[src/rtl/mips_port_uart_tx.sv]
// Memory-mapped UART transmit port: byte FIFO feeding an 8N1 serializer with a polled status word.
// Define UART_TX_PARITY_EN to build 8E1 frames (adds an even-parity bit before the stop bit).
module mips_port_uart_tx #(
  parameter int CLKS_PER_BIT = 434,
  parameter int FIFO_DEPTH   = 8
) (
  input  logic                          clk,
  input  logic                          reset,
  input  logic                          wr_en,
  input  logic [7:0]                    wr_data,
  input  logic                          ovf_clr,
  output logic                          tx,
  output logic [7:0]                    port_status,
  output logic [$clog2(FIFO_DEPTH):0]   fifo_count
);

  localparam int AW = $clog2(FIFO_DEPTH);
  localparam int CW = AW + 1;
  localparam int TW = $clog2(CLKS_PER_BIT);
  localparam logic [CW-1:0] FULL_CNT = CW'(FIFO_DEPTH);
  localparam logic [TW-1:0] BIT_LAST = TW'(CLKS_PER_BIT - 1);

  typedef enum logic [2:0] {
    S_IDLE   = 3'd0,
    S_START  = 3'd1,
    S_DATA   = 3'd2,
`ifdef UART_TX_PARITY_EN
    S_PARITY = 3'd3,
`endif
    S_STOP   = 3'd4
  } state_e;

  state_e          state_q;
  logic [7:0]      shift_q;
  logic [TW-1:0]   tmr_q;
  logic [2:0]      bit_idx_q;
  logic            tx_q;
  logic [AW-1:0]   wr_ptr_q;
  logic [AW-1:0]   rd_ptr_q;
  logic [CW-1:0]   count_q;
  logic [CW-1:0]   count_d;
  logic            ovf_q;
  logic            ovf_d;
  logic [7:0]      mem_q [FIFO_DEPTH];

`ifdef UART_TX_PARITY_EN
  logic            parity_q;

  function automatic logic even_parity(input logic [7:0] data);
    return ^data;
  endfunction
`endif

  logic empty_s;
  logic full_s;
  logic busy_s;
  logic pop_s;
  logic accept_s;
  logic ovf_set_s;

  assign empty_s   = (count_q == {CW{1'b0}});
  assign full_s    = (count_q == FULL_CNT);
  assign busy_s    = (state_q != S_IDLE);
  assign pop_s     = (state_q == S_IDLE) && !empty_s;
  assign accept_s  = wr_en && (!full_s || pop_s);
  assign ovf_set_s = wr_en && full_s && !pop_s;

  // A write that races a pop into a full FIFO leaves occupancy unchanged.
  always_comb begin
    count_d = count_q;
    case ({accept_s, pop_s})
      2'b10:   count_d = count_q + CW'(1);
      2'b01:   count_d = count_q - CW'(1);
      default: count_d = count_q;
    endcase
    if (ovf_set_s) begin
      ovf_d = 1'b1;
    end else if (ovf_clr) begin
      ovf_d = 1'b0;
    end else begin
      ovf_d = ovf_q;
    end
  end

  always_ff @(posedge clk or posedge reset) begin
    if (reset) begin
      wr_ptr_q <= {AW{1'b0}};
      rd_ptr_q <= {AW{1'b0}};
      count_q  <= {CW{1'b0}};
      ovf_q    <= 1'b0;
    end else begin
      if (accept_s) wr_ptr_q <= wr_ptr_q + AW'(1);
      if (pop_s)    rd_ptr_q <= rd_ptr_q + AW'(1);
      count_q <= count_d;
      ovf_q   <= ovf_d;
    end
  end

  // Storage needs no reset: occupancy alone decides which entries are live.
  always_ff @(posedge clk) begin
    if (accept_s) mem_q[wr_ptr_q] <= wr_data;
  end

  always_ff @(posedge clk or posedge reset) begin
    if (reset) begin
      state_q   <= S_IDLE;
      shift_q   <= 8'h00;
      tmr_q     <= {TW{1'b0}};
      bit_idx_q <= 3'd0;
      tx_q      <= 1'b1;
`ifdef UART_TX_PARITY_EN
      parity_q  <= 1'b0;
`endif
    end else begin
      case (state_q)
        S_IDLE: begin
          tx_q <= 1'b1;
          if (pop_s) begin
            shift_q <= mem_q[rd_ptr_q];
`ifdef UART_TX_PARITY_EN
            parity_q <= even_parity(mem_q[rd_ptr_q]);
`endif
            tmr_q   <= BIT_LAST;
            tx_q    <= 1'b0;
            state_q <= S_START;
          end
        end
        S_START: begin
          if (tmr_q == {TW{1'b0}}) begin
            tmr_q     <= BIT_LAST;
            bit_idx_q <= 3'd0;
            tx_q      <= shift_q[0];
            state_q   <= S_DATA;
          end else begin
            tmr_q <= tmr_q - TW'(1);
          end
        end
        S_DATA: begin
          if (tmr_q == {TW{1'b0}}) begin
            tmr_q <= BIT_LAST;
            if (bit_idx_q == 3'd7) begin
`ifdef UART_TX_PARITY_EN
              tx_q    <= parity_q;
              state_q <= S_PARITY;
`else
              tx_q    <= 1'b1;
              state_q <= S_STOP;
`endif
            end else begin
              bit_idx_q <= bit_idx_q + 3'd1;
              shift_q   <= {1'b0, shift_q[7:1]};
              tx_q      <= shift_q[1];
            end
          end else begin
            tmr_q <= tmr_q - TW'(1);
          end
        end
`ifdef UART_TX_PARITY_EN
        S_PARITY: begin
          if (tmr_q == {TW{1'b0}}) begin
            tmr_q   <= BIT_LAST;
            tx_q    <= 1'b1;
            state_q <= S_STOP;
          end else begin
            tmr_q <= tmr_q - TW'(1);
          end
        end
`endif
        S_STOP: begin
          tx_q <= 1'b1;
          if (tmr_q == {TW{1'b0}}) begin
            state_q <= S_IDLE;
          end else begin
            tmr_q <= tmr_q - TW'(1);
          end
        end
        default: begin
          tx_q    <= 1'b1;
          state_q <= S_IDLE;
        end
      endcase
    end
  end

  assign tx          = tx_q;
  assign port_status = {4'b0000, ovf_q, busy_s, full_s, empty_s};
  assign fifo_count  = count_q;

endmodule

[config.mk]
export PLATFORM = ihp-sg13g2
export DESIGN_NAME = mips_port_uart_tx
export DESIGN_NICKNAME = d
export VERILOG_FILES = /design/src/rtl/mips_port_uart_tx.sv
export SDC_FILE = /design/constraint.sdc
export NUM_CORES = 1
export LEC_CHECK = 0
export ABC_AREA = 0
export BUFFER_PORTS_ARGS = -buffer_cell sg13g2_buf_2
export CORE_MARGIN = 24
export CORE_UTILIZATION = 45
export CTS_BUF_LIST = sg13g2_buf_8
export DETAILED_ROUTE_END_ITERATION = 6
export GPL_TIMING_DRIVEN = 1
export PLACE_DENSITY_LB_ADDON = 0.12
export SLEW_MARGIN = 10
export SYNTH_ARGS = -nofsm -noshare
export SYNTH_HDL_FRONTEND = slang
export SYNTH_SLANG_ARGS = --single-unit
[constraint.sdc]
create_clock -name clk -period 2.8 [get_ports clk]
set_input_delay 0.28 -clock clk [delete_from_list [all_inputs] [get_ports clk]]
set_output_delay 0.28 -clock clk [all_outputs]
set_load 0.01 [all_outputs]
==> results of run 1 <==
-- state kept, by name, summed over array words and instances (netlist names) --
register / cells
rd_ptr_q: 3
fifo_count: 4
ovf_q: 1
wr_ptr_q: 3
state_q: 3
tmr_q: 9
bit_idx_q: 3
tx: 1
mem_q: 64
shift_q: 8
-- placed cells by master, fill, tap and decap left out, drive strengths merged, types with 3 or more instances in the layout --
cell type  Yosys  layout
mux4          16      16
mux2          71      71
a221oi         5       5
buf           50      64
a21o           6       6
o21ai         29      29
nand2b        13      13
nand3         11      11
nor2b          3       3
dfrbpq        99      99
xnor2          9       9
nor4           6       6
or3            3       3
a22oi          3       3
a21oi         20      20
and2           5       5
nor2          21      21
tiehi          1      64
tielo          1       4
nand4          4       4
nand2         11      11
inv           16      29
and3           3       3
nor3          10      10
-- worst max-delay path by stage --
stage                       end  depth (start not counted)  slack [ns]           from
finish              mem_q[3][6]                          5        1.06  fifo_count[1]
global route        mem_q[7][6]                          5        0.93  fifo_count[1]
CTS                 mem_q[7][0]                          6        1.08     state_q[0]
detailed placement  mem_q[5][5]                          6        1.07          wr_en
global placement    mem_q[5][5]                          6        1.10          wr_en
floorplan              tmr_q[8]                          8        1.47       tmr_q[0]
-- stage by stage --
| stage | hold WS (ns) | area [um^2] |
|---|---|---|
| floorplan | 0.267 | 9440 |
| global placement | 0.284 | 9350 |
| detailed placement | 0.291 | 9350 |
| CTS | 0.167 | 9820 |
| global route | 0.160 | 9820 |
| finish | 0.195 | 9820 |
-- worst max-delay path: cells and delay by family, from the launching register on --
kind	cells	cell delay [ns]
mux	1	0.27
flops	1	0.28
simple gates	4	1.06
-- cell type report --
| class | count | area, um^2 | area share (%) |
|---|---|---|---|
| Multi-Input combinational cell | 253 | 3530 | 36.0 |
| Timing Repair Buffer | 47 | 377 | 3.84 |
| Clock inverter | 13 | 70.8 | 0.721 |
| Sequential cell | 99 | 4850 | 49.4 |
| Inverter | 16 | 92.5 | 0.943 |
| Clock buffer | 17 | 401 | 4.08 |
| Tie cell | 68 | 494 | 5.03 |
-- cells by family after synthesis --
logic type / count (synthesis) / share of synthesized area (%)
DFF: 99 / 54.1
and+or+nand+nor: 94 / 9.80
muxes: 87 / 21.2
buffers and inverters: 66 / 6.30
AOI/OAI and AO/OA: 63 / 6.98
xor gates and xnor gates: 9 / 1.46
other: 2 / 0.162
-- routing by layer --
layer	track usage, %	routed length (um)	vias up
Metal1	-	-	1677
Metal2	14.3	7750	1456
Metal3	8.96	6450	43
Metal4	0.0247	165	2
Metal5	0	5	-
-- where the power goes --
part | switching (mW) | internal (mW)
Sequential | 0.290 | 2.80
Clock | 0.367 | 0.457
Combinational | 0.583 | 0.863
==> key figures, run 1 <==
Worst setup path
  – Crit end category: flip-flop
  – Critical Path Fanout Max: 8
  – Max incr delay on CP: 0.67 ns
  – Crit-path slowest cell: nand4_1
  – Crit Path Class: flip-flop to flip-flop
  – Reg-to-Reg End: mem_q[3][6]
  – Worst Reg2Reg Path Length in Cells: 5
  – Reg2Reg Launch Point: fifo_count[1]
  – CP required: 2.91 ns
  – Crit path cell chain: nor2_1 > nand3_1 > and2_1 > nand4_1 > mux2_1
  – WP data arrival: 1.85 ns
  – Worst R2R Setup Slack: 1.06 ns
  – CP startpoint kind: flip-flop

Clocking
  – Max clock buf depth: 2
  – Worst-path clk slew: 0.03 ns
  – # clock sinks: 99
  – CTS tree: done
  – H-tree depth: 4
  – CTS buffer count: 17
  – Post-CTS resize count: 0
  – Post-CTS Setup Bufs: 0
  – Hold-fix buffers, CTS: 0
  – Skew-Pair Late Insertion Delay: 0.24 ns
  – CTS root buf: buf_8

Power
  – VDD IR max: 0.00562 V
  – Leak pwr: 634 nW
  – Total power: 5.37 mW
  – PwrDens: 546 nW/um^2

Logic synthesis
  – Post-synth top cells: dfrbpq_1, mux2_1, o21ai_1
  – Top cell type's share of synthesized area: 54.1%
  – Most numerous cell in the Yosys netlist: dfrbpq_1
  – Synth area leader: dfrbpq_1
  – YS warnings: 1
  – Dominant synthesized flop cell: dfrbpq_1
  – Sequential share of the synthesized area: 54.1%
  – Cells after synthesis: 420
  – Mapped cell area: 8960 um^2
  – Largest cells by area after synthesis: dfrbpq_1, mux2_1, mux4_1
  – Netlist cell types: 33
  – Syn_area_per_cell: 21.3 um^2
  – Synthesis-stage register bit count: 99

STA
  – RSZ-0062 raised after global routing: false
  – Clock Skew: 0.0121 ns
  – Max Clk Rate: 574 MHz
  – Setup TNS: 0 ns
  – Pins over their fanout limit: 1
  – Final Max Tran Viols: 0
  – Final Setup Violations: 0
  – Max transition margin: 68.7%
  – Post-route clock period utilization: 62.2%
  – Fin crit period: 1.74 ns
  – Worst-margin pin slew: 0.785 ns
  – Final hold vios: 0
  – Setup WS post-layout: 1.06 ns

Detailed routing
  – Number of detailed-route iterations in the first pass: 4
  – Antenna Violating Nets Remaining: 0
  – Initial DRC Count: 164
  – Via-to-Cell Ratio: 6.19
  – Wire length per cell: 28.0 um
  – Total routed wirelength: 14.4 mm
  – Via count: 3178
  – # DRC: 0

Die
  – Initial core utilization: 46.8%
  – Tap Cells: 0
  – Die area: 35800 um^2
  – Die width: 189 um
  – Number of core rows: 36
  – Die Ht: 189 um
  – CORE AREA: 19100 um^2
  – Top Ports: 25

Hold path
  – Hold depth: 2
  – Hold endpoint: ovf_q
  – Hold/Removal Path Class: primary input to flip-flop
  – Min-delay src: ovf_clr

Finish
  – Ratio of cells with drive above 1 in the final layout: 8.19%
  – P&R area growth vs syn: 9.56%
  – Final core utilization: 51.3%
  – Post-route non-filler standard cell count: 513
  – # fillers: 1067
  – Antenna Cells: 0
  – Net count, final: 514

Run
  – Total of max-cap violations: 0

GRT
  – Total track usage: 5.67%
  – Total grt overflow: 0
  – Global-route wire length before repair: 22.8 mm
  – Largest net degree at the start of global routing: 17
  – Vias in the first global route: 3361
  – Initial antenna violation count: 0

Placed design
  – Dpl ws: 1.07 ns
  – RePlAce Congestion: 0.490
  – Port-buffer cells: 20
  – DP Wirelength: 10.3 mm
  – Placed Cells: 483

Run status
  – Failing checks: max-fanout violations
  – Outcome: complete, but fails checks
Note: power is estimated with default switching activity, not from simulation.
==> run 2: changes to the inputs <==
ABC_AREA = 1   (was 0)
clock period = 1.7 ns   (was 2.8 ns; I/O delays follow)
==> key figures, run 2 <==
Logic synthesis
  – Netlist cell types: 32
  – Synthesis-stage register bit count: 99
  – Largest family of logic cells by synthesized area: simple AND/OR/NAND/NOR gates
  – XOR/XNOR Fraction of Synth Area: 2.26%
  – Cells after synthesis: 574
  – Largest cells by area after synthesis: dfrbpq_1, o21ai_1, nand2_1
  – Post-synthesis mux area share: 0.202%
  – Syn_area_per_cell: 15.7 um^2
  – Sequential share of the synthesized area: 53.9%
  – YS warnings: 1
  – Most numerous cell in the Yosys netlist: nand2_1
  – Top cell type's share of synthesized area: 53.9%
  – Mapped cell area: 9000 um^2
  – Dominant synthesized flop cell: dfrbpq_1
  – Complex-gate fraction of the synthesized area: 12.7%
  – Synth area leader: dfrbpq_1
  – Post-synth top cells: nand2_1, dfrbpq_1, o21ai_1
  – Simple-gate area share of the yosys netlist: 22.5%

Placed design
  – DP Wirelength: 11.2 mm
  – Port-buffer cells: 20
  – RePlAce Congestion: 0.477

Finish
  – Most frequent cells in the layout: nand2_1, o21ai_1, dfrbpq_1
  – Antenna Cells: 0
  – Net count, final: 696
  – Biggest register: mem_q
  – Ratio of cells with drive above 1 in the final layout: 7.63%
  – Max FFs per register: 64
  – Biggest regs: mem_q: 64 flops, tmr_q: 9 flops, shift_q: 8 flops
  – P&R area growth vs syn: 10.8%
  – Most common cell after layout, fill and taps aside: nand2_1

Worst setup path
  – Crit Path Class: flip-flop to flip-flop
  – WP data arrival: 1.59 ns
  – Crit end category: flip-flop
  – CP required: 1.81 ns
  – Critical Path Fanout Max: 8
  – CP startpoint kind: flip-flop

GRT
  – Vias in the first global route: 3933
  – Largest net degree at the start of global routing: 17
  – Global-route wire length before repair: 23.8 mm
  – Total track usage: 5.68%
  – Initial antenna violation count: 0
  – Total grt overflow: 0

Hold path
  – Hold/Removal Path Class: primary input to flip-flop

Clocking
  – # clock sinks: 99
  – Skew-Pair Late Insertion Delay: 0.23 ns
  – H-tree depth: 4
  – CTS root buf: buf_8
  – Worst-path clk slew: 0.03 ns
  – Hold-fix buffers, CTS: 0
  – CTS buffer count: 17
  – Post-CTS Setup Bufs: 0
  – Post-CTS resize count: 0
  – CTS tree: done
  – Max clock buf depth: 2

Detailed routing
  – Wire length per cell: 21.1 um
  – # DRC: 0
  – Via-to-Cell Ratio: 5.46
  – Total routed wirelength: 14.7 mm
  – Initial DRC Count: 146
  – Via count: 3792
  – Wire length on Metal4: 140 um
  – Routed Metal3 length: 6.39 mm
  – Wire length on Metal2: 8.14 mm
  – Number of detailed-route iterations in the first pass: 4
  – Antenna Violating Nets Remaining: 0

STA
  – Worst-margin pin slew: 0.230 ns
  – Max transition margin: 90.8%
  – Fin crit period: 1.48 ns
  – Max Clk Rate: 675 MHz
  – Post-route clock period utilization: 87.1%
  – Final Setup Violations: 0
  – Pins over their fanout limit: 1
  – Final hold vios: 0
  – Setup TNS: 0 ns
  – RSZ-0062 raised after global routing: false
  – Clock Skew: 0.00437 ns
  – Final Max Tran Viols: 0

Power
  – Sw Ratio: 21.4%
  – Clock Power Share: 19.5%
  – Sequential Power Share: 64.2%
  – PwrDens: 690 nW/um^2
  – VDD IR max: 0.0114 V
  – Switching power: 1.47 mW
  – Int Pwr: 5.41 mW
  – Leak pwr: 612 nW
  – Gate power share: 16.3%
  – Total power: 6.88 mW

Die
  – Tap Cells: 0
  – Number of core rows: 36
  – Die width: 189 um
  – CORE AREA: 19200 um^2
  – Initial core utilization: 46.9%
  – Top Ports: 25
  – Die area: 35900 um^2
  – Die Ht: 189 um

Run
  – Total of max-cap violations: 0

Run status
  – Failing checks: max-fanout violations
  – Outcome: complete, but fails checks
-- run 2: cell families after synthesis --
group | after synthesis
flops | 99
compound gates | 124
xor+xnor | 14
other cells | 2
simple gates | 246
buf+inv | 88
mux | 1
-- run 2: power by group through the flow --
stage,clock (mW),sequential (mW),combinational [mW]
after global routing,1.46,4.48,1.30
after global placement,0,4.43,1.09
after detailed placement,0,4.45,1.13
after floorplan,0,4.38,0.931
final,1.34,4.42,1.12
after CTS,1.38,4.42,1.14
-- run 2: metrics by stage --
stage | hold WS, ns | setup slack (ns) | area (um^2) | std cells | util, %
global placement | 0.275 | 0.288 | 9500 | 665 | 49.5
CTS | 0.0640 | 0.230 | 9970 | 695 | 51.9
finish | 0.0741 | 0.219 | 9970 | 695 | 51.9
detailed placement | 0.279 | 0.251 | 9500 | 665 | 49.5
global route | 0.0512 | 0.0792 | 9970 | 695 | 51.9
floorplan | 0.244 | 0.498 | 9480 | 640 | -
-- run 2: worst max-delay path: stages (launching register included) --
cell and delay (ns):
dfrbpq_1 0.20, nor2_2 0.10, nand4_1 0.18, nor2_2 0.12, nand3_1 0.20, a21oi_2 0.19
buf_1 0.18, mux2_1 0.18
-- run 2: path summary, 6_finish.rpt --
check | endpoint | slack, ns | depth (start not counted) | startpoint
worst max register to register | shift_q[2] | 0.22 | 7 | tmr_q[0]
max in group asynchronous | shift_q[0] | 1.00 | 4 | reset
min in group asynchronous | tmr_q[4] | 0.22 | 2 | reset
worst min-delay path | ovf_q | 0.07 | 2 | ovf_clr
worst min register to register | mem_q[1][6] | 0.29 | 2 | mem_q[1][6]
worst max-delay path | shift_q[2] | 0.22 | 7 | tmr_q[0]
-- run 2: cell type report --
| class | instances | area [um^2] |
|---|---|---|
| fill | 1131 | 9230 |
| tie | 68 | 494 |
| multi-input combinational | 385 | 3390 |
| clock buffer | 17 | 401 |
| inverter | 52 | 292 |
| sequential | 99 | 4850 |
| clock inverter | 13 | 70.8 |
| timing repair buffer | 61 | 479 |
-- run 2: routing by layer --
| metal | vias to the layer above | part of all wire (%) | track usage [%] |
|---|---|---|---|
| Metal2 | 1671 | 55 | 14.2 |
| Metal5 | - | 0 | 0 |
| Metal3 | 23 | 44 | 9.08 |
| Metal4 | 0 | 0.95 | 0 |
| Metal1 | 2098 | - | - |
==> run 3: changes to the inputs <==
PLACE_DENSITY_LB_ADDON = default   (was 0.12)
==> key figures, run 3 (synthesis results as in run 2) <==
Die
  – Die area: 35900 um^2
  – Number of core rows: 36
  – Initial core utilization: 46.9%
  – CORE AREA: 19200 um^2
  – Die Ht: 189 um
  – Top Ports: 25
  – Tap Cells: 0
  – Die width: 189 um

STA
  – Worst-margin pin slew: 0.295 ns
  – Setup TNS: 0 ns
  – Setup WS post-layout: 0.179 ns
  – Fin crit period: 1.52 ns
  – Final Setup Violations: 0
  – Max transition margin: 88.2%
  – RSZ-0062 raised after global routing: false
  – Clock Skew: 0.00474 ns
  – Max Clk Rate: 658 MHz
  – Post-route clock period utilization: 89.5%
  – Final hold vios: 0
  – Final Max Tran Viols: 0
  – Pins over their fanout limit: 1

Hold path
  – Hold endpoint: ovf_q
  – Hold/Removal Path Class: primary input to flip-flop
  – Min-delay src: ovf_clr
  – Hold depth: 2

Clocking
  – Worst-path clk slew: 0.03 ns
  – Post-CTS resize count: 0
  – CTS root buf: buf_8
  – Max clock buf depth: 2
  – CTS tree: done
  – Hold-fix buffers, CTS: 0
  – Skew-Pair Late Insertion Delay: 0.23 ns
  – Post-CTS Setup Bufs: 0
  – # clock sinks: 99
  – CTS buffer count: 17
  – H-tree depth: 4

Worst setup path
  – WP data arrival: 1.64 ns
  – CP startpoint kind: flip-flop
  – Crit-path slowest cell: nand3_1
  – Crit Path Class: flip-flop to flip-flop
  – Crit path cell chain: nor2_2 > nand4_1 > nor2_2 > nand3_1 > nand2_2 > nand2_1 > buf_1 > o21ai_1 > o21ai_1
  – CP bufs+invs: 1
  – Top cell family by delay on the critical path: simple AND/OR/NAND/NOR gates
  – Reg-to-Reg End: tmr_q[7]
  – Max incr delay on CP: 0.23 ns
  – Crit end category: flip-flop
  – Worst R2R Setup Slack: 0.18 ns
  – CP required: 1.82 ns
  – Worst Reg2Reg Path Length in Cells: 9
  – Critical Path Fanout Max: 7
  – Reg2Reg Launch Point: tmr_q[0]

GRT
  – Vias in the first global route: 3966
  – Total track usage: 5.59%
  – Total grt overflow: 0
  – Largest net degree at the start of global routing: 17
  – Initial antenna violation count: 0
  – Global-route wire length before repair: 23.5 mm

Run status
  – Outcome: complete, but fails checks
  – Failing checks: max-fanout violations

Detailed routing
  – Initial DRC Count: 184
  – Number of detailed-route iterations in the first pass: 4
  – # DRC: 0
  – Antenna Violating Nets Remaining: 0
  – Total routed wirelength: 14.2 mm
  – Via count: 3836
  – Via-to-Cell Ratio: 5.51
  – Wire length per cell: 20.5 um

Power
  – Int Pwr: 5.42 mW
  – VDD IR max: 0.0141 V
  – Leak pwr: 617 nW
  – PwrDens: 688 nW/um^2
  – Gate power share: 16.4%
  – Clock Power Share: 19.3%
  – Sw Ratio: 21.2%
  – Switching power: 1.46 mW
  – Sequential Power Share: 64.3%

Finish
  – Antenna Cells: 0
  – Net count, final: 697
  – Most frequent cells in the layout: nand2_1, o21ai_1, dfrbpq_1
  – Biggest register: mem_q
  – P&R area growth vs syn: 11.1%
  – # fillers: 1112
  – Biggest regs: mem_q: 64 flops, tmr_q: 9 flops, shift_q: 8 flops
  – Most common cell after layout, fill and taps aside: nand2_1
  – Max FFs per register: 64
  – Ratio of cells with drive above 1 in the final layout: 8.33%

Placed design
  – RePlAce Congestion: 0.487
  – Dpl ws: 0.193 ns
  – DP Wirelength: 11.1 mm
  – Port-buffer cells: 20

Run
  – Total of max-cap violations: 0
[run 3: stage by stage]
| stage | util (%) | total power, mW | hold slack [ns] | area (um^2) | cells |
|---|---|---|---|---|---|
| after global placement | 49.6 | 5.53 | 0.275 | 9530 | 666 |
| final | 52.1 | 6.88 | 0.0905 | 10000 | 696 |
| after global routing | 52.1 | 7.24 | 0.0688 | 10000 | 696 |
| after floorplan | - | 5.31 | 0.244 | 9480 | 640 |
| after detailed placement | 49.6 | 5.59 | 0.279 | 9530 | 666 |
| after CTS | 52.1 | 6.93 | 0.0666 | 10000 | 696 |
[run 3: power by group through the flow]
stage / Combinational (mW) / Sequential [mW] / Clock [mW]
2_1_floorplan: 0.931 / 4.38 / 0
3_3_place_gp: 1.09 / 4.44 / 0
3_5_place_dp: 1.13 / 4.45 / 0
4_1_cts: 1.13 / 4.43 / 1.37
5_1_grt: 1.30 / 4.48 / 1.45
6_report: 1.13 / 4.42 / 1.33
[run 3: area by class of cell]
cell class / count / area, um^2 / share of cell area (%)
Sequential cell: 99 / 4850 / 48.5
Tie cell: 68 / 494 / 4.93
Clock inverter: 13 / 70.8 / 0.708
Timing Repair Buffer: 62 / 506 / 5.06
Multi-Input combinational cell: 385 / 3390 / 33.9
Inverter: 52 / 292 / 2.92
Clock buffer: 17 / 401 / 4.01
[run 3: routing by layer]
layer	track usage (%)	vias up	routed length, um
Metal1	-	2104	-
Metal2	13.5	1693	7580
Metal3	9.31	39	6470
Metal4	0	0	189
Metal5	0	-	0
[run 3: worst max path at each step]
stage                  endpoint  startpoint  cells after the start
detailed placement     tmr_q[7]    tmr_q[0]                      9
global route           tmr_q[6]    tmr_q[1]                      8
CTS                    tmr_q[6]    tmr_q[0]                      8
global placement       tmr_q[7]    tmr_q[0]                      9
floorplan           mem_q[3][7]  state_q[1]                     11
finish                 tmr_q[7]    tmr_q[0]                      9
